==> src/rtl/fwft_small_fifo_pkg.sv <==
// -----------------------------------------------------------------------------
// fwft_small_fifo_pkg
// Shared constants and helpers for the small first-word-fall-through FIFO.
//   DEFAULT_WIDTH          : default data word width (72 bits)
//   DEFAULT_MAX_DEPTH_BITS : default log2 of the FIFO depth (3 -> 8 entries)
//   fifo_depth()           : number of storage entries for a given log2 depth
// -----------------------------------------------------------------------------
package fwft_small_fifo_pkg;

    localparam int DEFAULT_WIDTH          = 72;
    localparam int DEFAULT_MAX_DEPTH_BITS = 3;

    // Depth is always a power of two so the pointers wrap naturally.
    function automatic int fifo_depth(input int depthBits);
        return 1 << depthBits;
    endfunction

endpackage

==> src/rtl/fwft_small_fifo.sv <==
// -----------------------------------------------------------------------------
// fwft_small_fifo
// Small synchronous first-word-fall-through FIFO used as an elastic buffer
// between datapath stages. The head word is always presented on dout while the
// FIFO is non-empty; rd_en acknowledges (pops) it.
//
// Parameters:
//   WIDTH          : data word width
//   MAX_DEPTH_BITS : log2 of the depth (depth = 2**MAX_DEPTH_BITS)
//   NEARLY_FULL    : occupancy at or above which nearly_full asserts
//
// Ports:
//   clk         : sole clock, rising edge
//   reset       : synchronous active-high reset (empties the FIFO)
//   din         : write data
//   wr_en       : push din this cycle
//   rd_en       : pop the current head word this cycle
//   dout        : head word, valid whenever empty = 0
//   full        : occupancy == depth
//   nearly_full : occupancy >= NEARLY_FULL
//   empty       : occupancy == 0
//   overflow    : (only with FWFT_FIFO_ERR_FLAGS_EN) pulse after a dropped write
//   underflow   : (only with FWFT_FIFO_ERR_FLAGS_EN) pulse after a read while empty
//
// Build option: define FWFT_FIFO_ERR_FLAGS_EN to add the overflow/underflow
// outputs. Without it, dropped operations leave no trace.
// -----------------------------------------------------------------------------
module fwft_small_fifo
    import fwft_small_fifo_pkg::*;
#(
    parameter int WIDTH          = DEFAULT_WIDTH,
    parameter int MAX_DEPTH_BITS = DEFAULT_MAX_DEPTH_BITS,
    parameter int NEARLY_FULL    = fifo_depth(MAX_DEPTH_BITS) - 1
) (
    input  logic             clk,
    input  logic             reset,
    input  logic [WIDTH-1:0] din,
    input  logic             wr_en,
    input  logic             rd_en,
    output logic [WIDTH-1:0] dout,
    output logic             full,
    output logic             nearly_full,
`ifdef FWFT_FIFO_ERR_FLAGS_EN
    output logic             overflow,
    output logic             underflow,
`endif
    output logic             empty
);

    localparam int DEPTH = fifo_depth(MAX_DEPTH_BITS);
    localparam logic [MAX_DEPTH_BITS:0]   DEPTH_CNT = (MAX_DEPTH_BITS + 1)'(DEPTH);
    localparam logic [MAX_DEPTH_BITS-1:0] PTR_ONE   = MAX_DEPTH_BITS'(1);
    localparam logic [MAX_DEPTH_BITS:0]   CNT_ONE   = (MAX_DEPTH_BITS + 1)'(1);

    logic [WIDTH-1:0]          mem_q [DEPTH];
    logic [MAX_DEPTH_BITS-1:0] wrPtr_q, wrPtr_d;
    logic [MAX_DEPTH_BITS-1:0] rdPtr_q, rdPtr_d;
    logic [MAX_DEPTH_BITS:0]   count_q, count_d;
    logic                      wrAccept;
    logic                      rdAccept;

    // Status flags are pure decodes of the occupancy counter.
    assign empty       = (count_q == '0);
    assign full        = (count_q == DEPTH_CNT);
    assign nearly_full = (int'(count_q) >= NEARLY_FULL);

    // A write into a full FIFO is still legal when the head is popped in the
    // same cycle, because the slot it frees is the one the write lands in.
    assign rdAccept = rd_en && !empty;
    assign wrAccept = wr_en && (!full || rdAccept);

    // Fall-through: the head entry drives dout with no read latency.
    assign dout = mem_q[rdPtr_q];

    // Next-state for pointers and occupancy; a simultaneous push and pop
    // leaves the count unchanged.
    always_comb begin
        wrPtr_d = wrPtr_q;
        rdPtr_d = rdPtr_q;
        count_d = count_q;
        if (wrAccept) begin
            wrPtr_d = wrPtr_q + PTR_ONE;
        end
        if (rdAccept) begin
            rdPtr_d = rdPtr_q + PTR_ONE;
        end
        case ({wrAccept, rdAccept})
            2'b10:   count_d = count_q + CNT_ONE;
            2'b01:   count_d = count_q - CNT_ONE;
            default: count_d = count_q;
        endcase
    end

    // Control state register; reset discards all contents.
    always_ff @(posedge clk) begin
        if (reset) begin
            wrPtr_q <= '0;
            rdPtr_q <= '0;
            count_q <= '0;
        end else begin
            wrPtr_q <= wrPtr_d;
            rdPtr_q <= rdPtr_d;
            count_q <= count_d;
        end
    end

    // Storage array has no reset; a write presented during reset is ignored.
    always_ff @(posedge clk) begin
        if (wrAccept && !reset) begin
            mem_q[wrPtr_q] <= din;
        end
    end

`ifdef FWFT_FIFO_ERR_FLAGS_EN
    logic overflow_q;
    logic underflow_q;

    // One-cycle pulses flagging operations that were dropped the cycle before.
    always_ff @(posedge clk) begin
        if (reset) begin
            overflow_q  <= 1'b0;
            underflow_q <= 1'b0;
        end else begin
            overflow_q  <= wr_en && full && !rd_en;
            underflow_q <= rd_en && empty;
        end
    end

    assign overflow  = overflow_q;
    assign underflow = underflow_q;
`endif

endmodule

==> config.mk <==
export PLATFORM = ihp-sg13g2
export DESIGN_NAME = fwft_small_fifo
export DESIGN_NICKNAME = d
export VERILOG_FILES = /design/src/rtl/fwft_small_fifo_pkg.sv /design/src/rtl/fwft_small_fifo.sv
export SDC_FILE = /design/constraint.sdc
export NUM_CORES = 1
export LEC_CHECK = 0
export BUFFER_PORTS_ARGS = -buffer_cell sg13g2_buf_4
export CAP_MARGIN = 20
export CELL_PAD_IN_SITES_DETAIL_PLACEMENT = 1
export CELL_PAD_IN_SITES_GLOBAL_PLACEMENT = 1
export CORE_AREA = 20 20 330 333
export CTS_BUF_LIST = sg13g2_buf_8 sg13g2_buf_16
export CTS_CLUSTER_DIAMETER = 80
export DETAILED_ROUTE_END_ITERATION = 8
export DIE_AREA = 0 0 350 353
export GPL_TIMING_DRIVEN = 0
export PLACE_DENSITY_LB_ADDON = 0.3
export SYNTH_ARGS = -nofsm -noshare
export SYNTH_HDL_FRONTEND = slang
export SYNTH_SLANG_ARGS = --single-unit
==> constraint.sdc <==
create_clock -name clk -period 1.4 [get_ports clk]
set_input_delay 0.14 -clock clk [delete_from_list [all_inputs] [get_ports clk]]
set_output_delay 0.14 -clock clk [all_outputs]
set_load 0.05 [all_outputs]
==> reports/metrics.yaml, run 1 <==
path_max_fanout: 8
wl_per_cell_um: 49.44
start_util: 0.5355
area_growth_pct: 38.09
gp_congestion: 0.4970
grt_pass1_wl_um: 169900
hold_depth: 2
hold_slack_ps: 32.24
clock_skew_ps: 15.18
drive_gt1_frac: 0.2203
reg2regPathDepth: 11
max_freq_mhz: 613.7
ios: 151
worst_slew_pin_slew_ps: 264.3
die_x_um: 350
cellPowerDensity_nw_per_um2: 692.1
nWellTaps: 0
synth_cells: 1649
post-route-util: 0.7394
grt_max_degree: 17
dp_hpwl_um: 73910
clk_latency_ps: 350
path_class: "reg -> out"
ys_ff_latch: 589
leakage_nw: 2114
core-area_um2: 95960
yosys_warnings: 1
final_hold_viol_count: 0
status: "finished with violations"
firstDrtPassIters: 4
cts_buffers: 91
die_h_um: 353
setup_tns_ps: -15090
clockRootBuffer: "buf_16"
ir_worst_vdd_mv: 6.913
metal2_length_um: 76720
ant_nets: 0
rsz0062_at_grt: "true"
post-route-period-util: 1.164
synth_seq_area_share: 0.5615
cts_tree: "built"
wirelength_um: 134600
synth.distinct_cells: 34
first_global_vias: 18770
portBuffers: 75
vias: 17870
syn_area_um2: 51380
drv_fanout: 1
end_kind: "primary output"
rows: 82
htree_levels: 4
setup_slack_ps: -229.4
drv_slew: 0
syn_avg_cell_area_um2: 31.16
grt_overflow: 0
synth_flop_cell: "dfrbpq_1"
clk_path_buf_depth: 3
antennaDiodeCount: 0
wl_metal3_um: 53870
finalSetupViolCount: 194
critPathArrivalTime_ps: 1490
min_period_ps: 1629
track_usage: 0.1236
nets: 2793
viasPerCell: 6.562
violations: "fanout limit, setup timing"
drv_cap: 0
start_kind: "register"
drc_errors: 0
cts_sinks: 589
required_ps: 1260
drtIter0Drc: 1118
hp-class: "in -> reg"
antenna_found_initial: 0
die_area_um2: 123600
clk_pin_slew_worst_paths_ps: 30
wl_metal4_um: 4030
slew_headroom: 0.8946
==> layer usage <==
layer | GRT usage | part of all wire
Metal2 | 0.3145 | 0.57
Metal3 | 0.1897 | 0.40
Metal4 | 0.001928 | 0.030
Metal5 | 0 | 0.00016
==> cell type report <==
cell class | instances | area (um2)
Timing Repair Buffer | 413 | 11040
Clock inverter | 2 | 12.70
Sequential cell | 589 | 28870
Inverter | 4 | 25.40
Clock buffer | 97 | 4400
Multi-Input combinational cell | 859 | 18000
Buffer | 170 | 4333
Tie cell | 589 | 4275
Fill cell | 4307 | 25010
==> worst paths after layout <==
path,from,to,slack (ps)
min,din[50],mem_q[6][50]$_DFFE_PP_,30
min reg2reg,mem_q[1][29]$_DFFE_PP_,mem_q[1][29]$_DFFE_PP_,320
max,register,dout[67],-230
max reg2reg,count_q[0]$_SDFFE_PP0P_,mem_q[0][3]$_DFFE_PP_,-120
==> power breakdown <==
group          switching (W)  internal, W
logic                0.00310      0.00376
registers            0.00100       0.0257
clock network        0.00551       0.0101
==> state kept, by name, indices dropped and copies added, names as in the netlist, named ones only <==
signal   cells
mem_q      576
count_q      4
rdPtr_q      3
wrPtr_q      3
==> through the flow <==
| stage | instance area, um2 | total power (W) | instances | worst slack [ps] |
|---|---|---|---|---|
| 6_report | 70950 | 0.04911 | 2723 | -229.4 |
| 5_1_grt | 70950 | 0.05015 | 2723 | -349.3 |
| 4_1_cts | 68410 | 0.04798 | 2642 | -234.6 |
| 3_5_place_dp | 57520 | 0.03214 | 2420 | -1167 |
| 3_3_place_gp | 56740 | 0.03182 | 2312 | -208.7 |
| 2_1_floorplan | 55650 | 0.03039 | 2237 | 187.6 |
==> placed cells by master (no fill, tap or decap) <==
cell type,synthesis,layout
nor2_2,1,1
o21ai_1,8,8
nand2_1,3,3
tiehi,1,589
or4_2,2,2
inv_1,3,3
and2_1,2,1
or3_2,1,1
inv_2,1,3
dlygate4sd3_1,0,72
and4_2,2,2
mux2_1,646,616
nand3_1,4,4
or2_2,1,1
buf_2,7,18
nor3_1,4,3
and3_2,2,2
buf_4,68,98
nand2b_2,1,1
a21o_1,3,3
nor2_1,8,8
dfrbpq_1,589,583
buf_16,54,294
nand4_1,6,6
dfrbpq_2,0,6
nor2b_1,4,4
xor2_1,3,3
buf_1,32,61
a221oi_1,2,2
nand3b_1,1,1
mux2_2,2,32
a21oi_1,6,6
nor4_1,1,1
buf_8,35,137
nor3_2,0,1
and2_2,0,1
nand2b_1,2,2
mux4_1,144,144
==> kinds of logic (layout without fill, tap and decap cells) <==
logic type	count (synthesis)	count (layout)	synth area share
xor+xnor	3	3	0.0008475
buf+inv	200	686	0.08916
compound gates	19	19	0.003778
flops	589	589	0.5615
other cells	1	589	0.0001412
simple gates	45	45	0.008863
mux	792	792	0.3357
==> cells in the mapped netlist, types with 3 or more instances <==
cell / count / area (um2)
dfrbpq_1: 589 / 28850
inv_1: 3 / 16.33
xor2_1: 3 / 43.55
a21o_1: 3 / 38.10
nand3_1: 4 / 36.29
nand2_1: 3 / 21.77
mux2_1: 646 / 11720
buf_2: 7 / 63.50
buf_4: 68 / 987.0
o21ai_1: 8 / 72.58
nor2_1: 8 / 58.06
buf_8: 35 / 825.6
nor2b_1: 4 / 36.29
nand4_1: 6 / 65.32
buf_1: 32 / 232.2
buf_16: 54 / 2449
nor3_1: 4 / 36.29
a21oi_1: 6 / 54.43
mux4_1: 144 / 5487
==> worst max-delay path, stage by stage, from the launching register on <==
cell	delay (ps)
dfrbpq_2	230
buf_8	110
buf_16	90
buf_16	80
buf_16	80
mux4_1	260
mux2_2	180
buf_8	100
==> repair_timing <==
action | 4_1_cts | 5_1_grt
resized for setup | 564 | 157
endpoints found under the setup margin | 639 | 626
hold endpoints to repair | 500 | 8
gates cloned | 0 | 0
pin swaps | 5 | 4
setup buffers | 71 | 95
hold buffers | 68 | 4
Power figures use the tool's default switching activity.
==> inputs of run 2 (changes only) <==
==> constraint.sdc (replaced) <==
create_clock -name clk -period 1.5 [get_ports clk]
set_input_delay 0.3 -clock clk [delete_from_list [all_inputs] [get_ports clk]]
set_output_delay 0.3 -clock clk [all_outputs]
set_load 0.05 [all_outputs]
==> run 2 against run 1 <==
  * The flow still finishes with violations (fanout limit, setup timing)
  * Design area decreased by 6.7%
  * Sequential cell count unchanged
  * Critical path depth unchanged
  * Hold slack improved by 130 ps
  * Clock power decreased by 8%
  * Non-clock buffer count decreased by 157
  * Clock skew decreased by 2.1 ps
  * Combinational power decreased by 15%
  * Largest cell class unchanged
  * Wire length decreased by 16%
==> reports/metrics.yaml, run 2 (synthesis gave the netlist of run 1 again) <==
antennaDiodeCount: 0  # unchanged
min_to: "mem_q[0][66]$_DFFE_PP_"  # was mem_q[6][50]$_DFFE_PP_
max_freq_mhz: 565.0
multiInputGateArea_um2: 18000  # about the same
first_global_vias: 17820  # was 18770
drive_gt1_frac: 0.2085  # was 0.2203
clk_pin_slew_worst_paths_ps: 20  # was 30 ps
rrSetupSlack_ps: 20  # was -120 ps
placed_area_um2: 57520  # unchanged
reg_top3: "mem_q x576, count_q x4"  # unchanged
final_area_um2: 66210  # was 70950 um2
die_h_um: 353  # unchanged
hp-class: "in -> reg"  # unchanged
cts_buffers: 91  # unchanged
path_class: "reg -> out"  # unchanged
clockRootBuffer: "buf_16"  # unchanged
gp_congestion: 0.4970  # unchanged
rsz0062_at_grt: "true"  # unchanged
area_growth_pct: 28.86  # was 38.09%
clock_skew_ps: 13.12  # was 15.18 ps
dp_hpwl_um: 73910  # unchanged
cpLargestDelayFamily: "buffers and inverters"  # unchanged
firstDrtPassIters: 4  # unchanged
drv_cap: 0  # unchanged
reg2regPathDepth: 11  # unchanged
hold_slack_ps: 163.2  # was 32.24 ps
final_hold_viol_count: 0  # unchanged
required_ps: 1200  # was 1260 ps
regToRegEndpoint: "mem_q[2][44]$_DFFE_PP_"  # was mem_q[0][3]$_DFFE_PP_
wl_per_cell_um: 43.94  # was 49.44 um
fillers: 4546  # was 4307
cts_hold_buf: 0  # was 68
ant_nets: 0  # unchanged
final-instance-count-excl-fill: 2566  # was 2723
grt_pass1_wl_um: 155400  # was 169900 um
regArea_um2: 28860  # was 28870 um2
ir_worst_vdd_mv: 8.956  # was 6.913 mV
drv_fanout: 1  # unchanged
critPathArrivalTime_ps: 1470  # was 1490 ps
htree_levels: 4  # unchanged
setup_slack_ps: -270.1  # was -229.4 ps
start_kind: "register"  # unchanged
leakage_nw: 2317  # was 2114 nW
slew_headroom: 0.8837  # was 0.8946
hold_depth: 2  # unchanged
final_common_cell: "mux2_1"  # unchanged
dp_cells: 2420  # unchanged
drv_slew: 0  # unchanged
grt_overflow: 0  # unchanged
min-delay-start: "din[66]"  # was din[50]
cellPowerDensity_nw_per_um2: 677.9  # was 692.1 nW/um2
drc_errors: 0  # unchanged
finalSetupViolCount: 72  # was 194
drtIter0Drc: 801  # was 1118
grt_max_degree: 17  # unchanged
cpPeakStageDelay_ps: 250  # was 260 ps
min_period_ps: 1770
start_util: 0.5355  # unchanged
reg2reg_from: "count_q[0]$_SDFFE_PP0P_"  # unchanged
portBuffers: 75  # unchanged
final_cell_mix: "mux2_1, tiehi, dfrbpq_1, buf_16, mux4_1"  # unchanged
clk_latency_ps: 350  # about the same
clk_path_buf_depth: 3  # unchanged
antenna_found_initial: 0  # unchanged
rows: 82  # unchanged
cpMostUsedCell: "buf_16"  # unchanged
critPathBufInv: 5  # unchanged
core-area_um2: 95960  # unchanged
status: "finished with violations"  # unchanged
wirelength_um: 112700  # was 134600 um
largest-register: "mem_q"  # unchanged
violations: "fanout limit, setup timing"  # unchanged
slowest_stage: "mux4_1"  # unchanged
cts_sinks: 589  # unchanged
nWellTaps: 0  # unchanged
path_max_fanout: 8  # unchanged
end_kind: "primary output"  # unchanged
crit_chain: "buf_8, buf_16, buf_16, buf_16, mux4_1, mux2_2, buf_8"  # unchanged
largest_reg_flops: 576  # unchanged
track_usage: 0.1122  # was 0.1236
ios: 151  # unchanged
worst_slew_pin_slew_ps: 291.5  # was 264.3 ps
viasPerCell: 6.236  # was 6.562
post-route-period-util: 1.180
die_area_um2: 123600  # unchanged
die_x_um: 350  # unchanged
cts_tree: "built"  # unchanged
vias: 16000  # was 17870
nets: 2636  # was 2793
run 2: metrics by stage:
step	total power, W	TNS, ps	setup WS (ps)	util
finish	0.04489	-14590	-270.1	0.6900
global route	0.04598	-23260	-387.6	0.6900
CTS	0.04455	-18340	-294.6	0.6732
detailed placement	0.03000	-571620	-1227	0.5994
global placement	0.02970	-12680	-268.7	0.5913
floorplan	0.02836	0	127.6	-
run 2: repair_timing:
action,CTS,global route
endpoints found under the setup margin,637,521
pin swaps,4,5
resized for setup,407,102
setup buffers,16,42
run 2: worst max-delay path by stage:
stage | start | slack [ps] | cells after the start | endpoint
4_1_cts | register | -290 | 7 | dout[51]
6_report | register | -270 | 7 | dout[67]
3_5_place_dp | rd_en | -1230 | 11 | mem_q[2][33]$_DFFE_PP_
5_1_grt | register | -390 | 7 | dout[33]
3_3_place_gp | register | -270 | 6 | dout[7]
2_1_floorplan | register | 130 | 5 | dout[21]
run 2: where the power goes:
group          switching [W]  internal, W
registers           0.000807       0.0240
clock network        0.00489      0.00939
logic                0.00260      0.00324
run 2: worst register-to-register path: stages (launching register included):
cell	delay, ps
dfrbpq_2	180
nand2b_2	100
or4_2	220
buf_8	100
buf_16	70
nand4_1	70
buf_8	110
buf_16	110
buf_16	100
buf_16	70
buf_1	80
mux2_1	160
run 2: cell type report:
class	count	area share
clock inverter	2	0.0001918
timing repair buffer	241	0.08870
inverter	4	0.0003836
multi-input combinational	859	0.2719
clock buffer	97	0.06645
buffer	185	0.07191
sequential	589	0.4359
tie	589	0.06456
run 2: routing by layer:
metal   wire length, um  share of wire  vias up  track usage
Metal1                -              -     7963            -
Metal2            62790           0.56     7756       0.2754
Metal3            47060           0.42      280       0.1787
Metal4             2887          0.026        2     0.003823
Metal5                7       0.000062        -            0
==> inputs of run 3 (changes only) <==
--- a/config.mk
+++ b/config.mk
@@ -16,6 +16,7 @@
 export DIE_AREA = 0 0 350 353
 export GPL_TIMING_DRIVEN = 0
 export PLACE_DENSITY_LB_ADDON = 0.3
+export SKIP_CTS_REPAIR_TIMING = 1
 export SYNTH_ARGS = -nofsm -noshare
 export SYNTH_HDL_FRONTEND = slang
 export SYNTH_SLANG_ARGS = --single-unit
==> run 3 against run 2 <==
  * The run still ends with fanout limit, setup timing unresolved
  * Critical path depth stayed put
  * First-iteration DRC count is 9.5% lower
  * Largest power group unchanged
  * Sequential share of layout area is 0.86 points higher
  * Clock skew is 1.4 ps higher
  * Largest cell class unchanged
  * Combinational power is 2% lower
  * Non-clock buffer count decreased by 28
==> reports/metrics.yaml, run 3 (synthesis gave the netlist of run 1 again) <==
status: "finished with violations"  # unchanged
violations: "fanout limit, setup timing"  # unchanged
setup_slack_ps: -269.0  # was -270.1 ps
clk_path_buf_depth: 3  # unchanged
gp_congestion: 0.4970  # unchanged
path_max_fanout: 8  # unchanged
ios: 151  # unchanged
min_to: "mem_q[0][66]$_DFFE_PP_"  # unchanged
clock_skew_ps: 14.50  # was 13.12 ps
drtIter0Drc: 725  # was 801
cts_sinks: 589  # unchanged
reg2regPathDepth: 8  # was 11
wl_metal4_um: 1780  # was 2887 um
core-area_um2: 95960  # unchanged
cts_buffers: 91  # unchanged
drv_fanout: 1  # unchanged
antennaDiodeCount: 0  # unchanged
critPathArrivalTime_ps: 1470  # about the same
final_common_cell: "mux2_1"  # unchanged
drc_errors: 0  # unchanged
viasPerCell: 6.170  # was 6.236
hp-class: "in -> reg"  # unchanged
antenna_found_initial: 1  # was 0
drv_slew: 0  # unchanged
die_area_um2: 123600  # unchanged
firstDrtPassIters: 5  # was 4
rows: 82  # unchanged
final_area_um2: 64920  # was 66210 um2
clockRootBuffer: "buf_16"  # unchanged
rsz0062_at_grt: "true"  # unchanged
ant_nets: 0  # unchanged
post-route-period-util: 1.179  # was 1.180
final_cell_mix: "mux2_1, tiehi, dfrbpq_1, buf_16, mux4_1"  # unchanged
grt_overflow: 0  # unchanged
grt_max_degree: 17  # unchanged
wl_metal3_um: 46410  # was 47060 um
cts_tree: "built"  # unchanged
drv_cap: 0  # unchanged
htree_levels: 4  # unchanged
worst_slew_pin_slew_ps: 347.4  # was 291.5 ps
grt_pass1_wl_um: 147900  # was 155400 um
dp_hpwl_um: 73910  # unchanged
clk_pin_slew_worst_paths_ps: 20  # about the same
largest_reg_flops: 576  # unchanged
cellPowerDensity_nw_per_um2: 687.7  # was 677.9 nW/um2
die_x_um: 350  # unchanged
slew_headroom: 0.8615  # was 0.8837
required_ps: 1200  # about the same
max_freq_mhz: 565.3  # was 565.0 MHz
reg2reg_from: "count_q[0]$_SDFFE_PP0P_"  # unchanged
largest-register: "mem_q"  # unchanged
clk_latency_ps: 350  # about the same
area_growth_pct: 26.35  # was 28.86%
first_global_vias: 17580  # was 17820
finalSetupViolCount: 97  # was 72
leakage_nw: 2360  # was 2317 nW
hold_depth: 2  # unchanged
metal2_length_um: 58890  # was 62790 um
drive_gt1_frac: 0.2021  # was 0.2085
multiInputGateArea_um2: 18000  # about the same
min-delay-start: "din[66]"  # unchanged
vias: 15660  # was 16000
start_kind: "register"  # unchanged
end_kind: "primary output"  # unchanged
nWellTaps: 0  # unchanged
nets: 2608  # was 2636
wirelength_um: 107100  # was 112700 um
portBuffers: 75  # unchanged
fillers: 4665  # was 4546
post-route-util: 0.6765  # was 0.6900
placed_area_um2: 57520  # unchanged
power_w: 0.04465  # was 0.04489 W
ir_worst_vdd_mv: 9.010  # was 8.956 mV
track_usage: 0.1058  # was 0.1122
path_class: "reg -> out"  # unchanged
die_h_um: 353  # unchanged
rrSetupSlack_ps: -40  # was 20 ps
regArea_um2: 28860  # unchanged
regToRegEndpoint: "mem_q[3][21]$_DFFE_PP_"  # was mem_q[2][44]$_DFFE_PP_
reg_top3: "mem_q x576, count_q x4"  # unchanged
start_util: 0.5355  # unchanged
final_hold_viol_count: 0  # unchanged
wl_per_cell_um: 42.19  # was 43.94 um
min_period_ps: 1769  # was 1770 ps
-- run 3: how the worst max path moves through the flow --
stage	start	to
after floorplan	register	dout[21]
after global placement	register	dout[7]
after detailed placement	rd_en	mem_q[2][33]$_DFFE_PP_
after CTS	register	dout[31]
after global routing	register	dout[31]
final	register	dout[70]
-- run 3: per-layer routing --
metal   part of all wire  GRT usage  vias to the layer above
Metal5          0.000019          0                        -
Metal4             0.017   0.002266                        2
Metal3              0.43     0.1770                      182
Metal2              0.55     0.2508                     7569
Metal1                 -          -                     7906
-- run 3: layout make-up --
type,count,share of cell area
plain buffers,189,0.07507
tie cells,589,0.06584
clock inverters,2,0.0001956
inverters,4,0.0003913
multi-input cells,859,0.2772
flip-flops and latches,589,0.4446
clock buffers,97,0.06777
repair buffers,209,0.06895
-- run 3: where the power goes --
part | internal [W] | switching [W] | total (W)
registers | 0.0240 | 0.000770 | 0.0247
logic | 0.00316 | 0.00255 | 0.00571
clock network | 0.00939 | 0.00482 | 0.0142
-- run 3: critical path: stages, from the launching register on --
cell and delay, ps:
dfrbpq_2 240, buf_8 110, buf_16 90, buf_8 90, buf_16 90, mux4_1 230, mux2_2 170, buf_8 100
-- run 3: stage by stage --
stage                     hold WS [ps]  cells  TNS, ps  setup WS (ps)
after floorplan                  298.5   2237        0          127.6
after global routing             73.31   2538   -33170         -386.1
after detailed placement         309.2   2420  -571620          -1227
final                            158.5   2538   -14840         -269.0
after global placement           307.7   2312   -12680         -268.7
after CTS                        92.11   2519  -493510          -1326
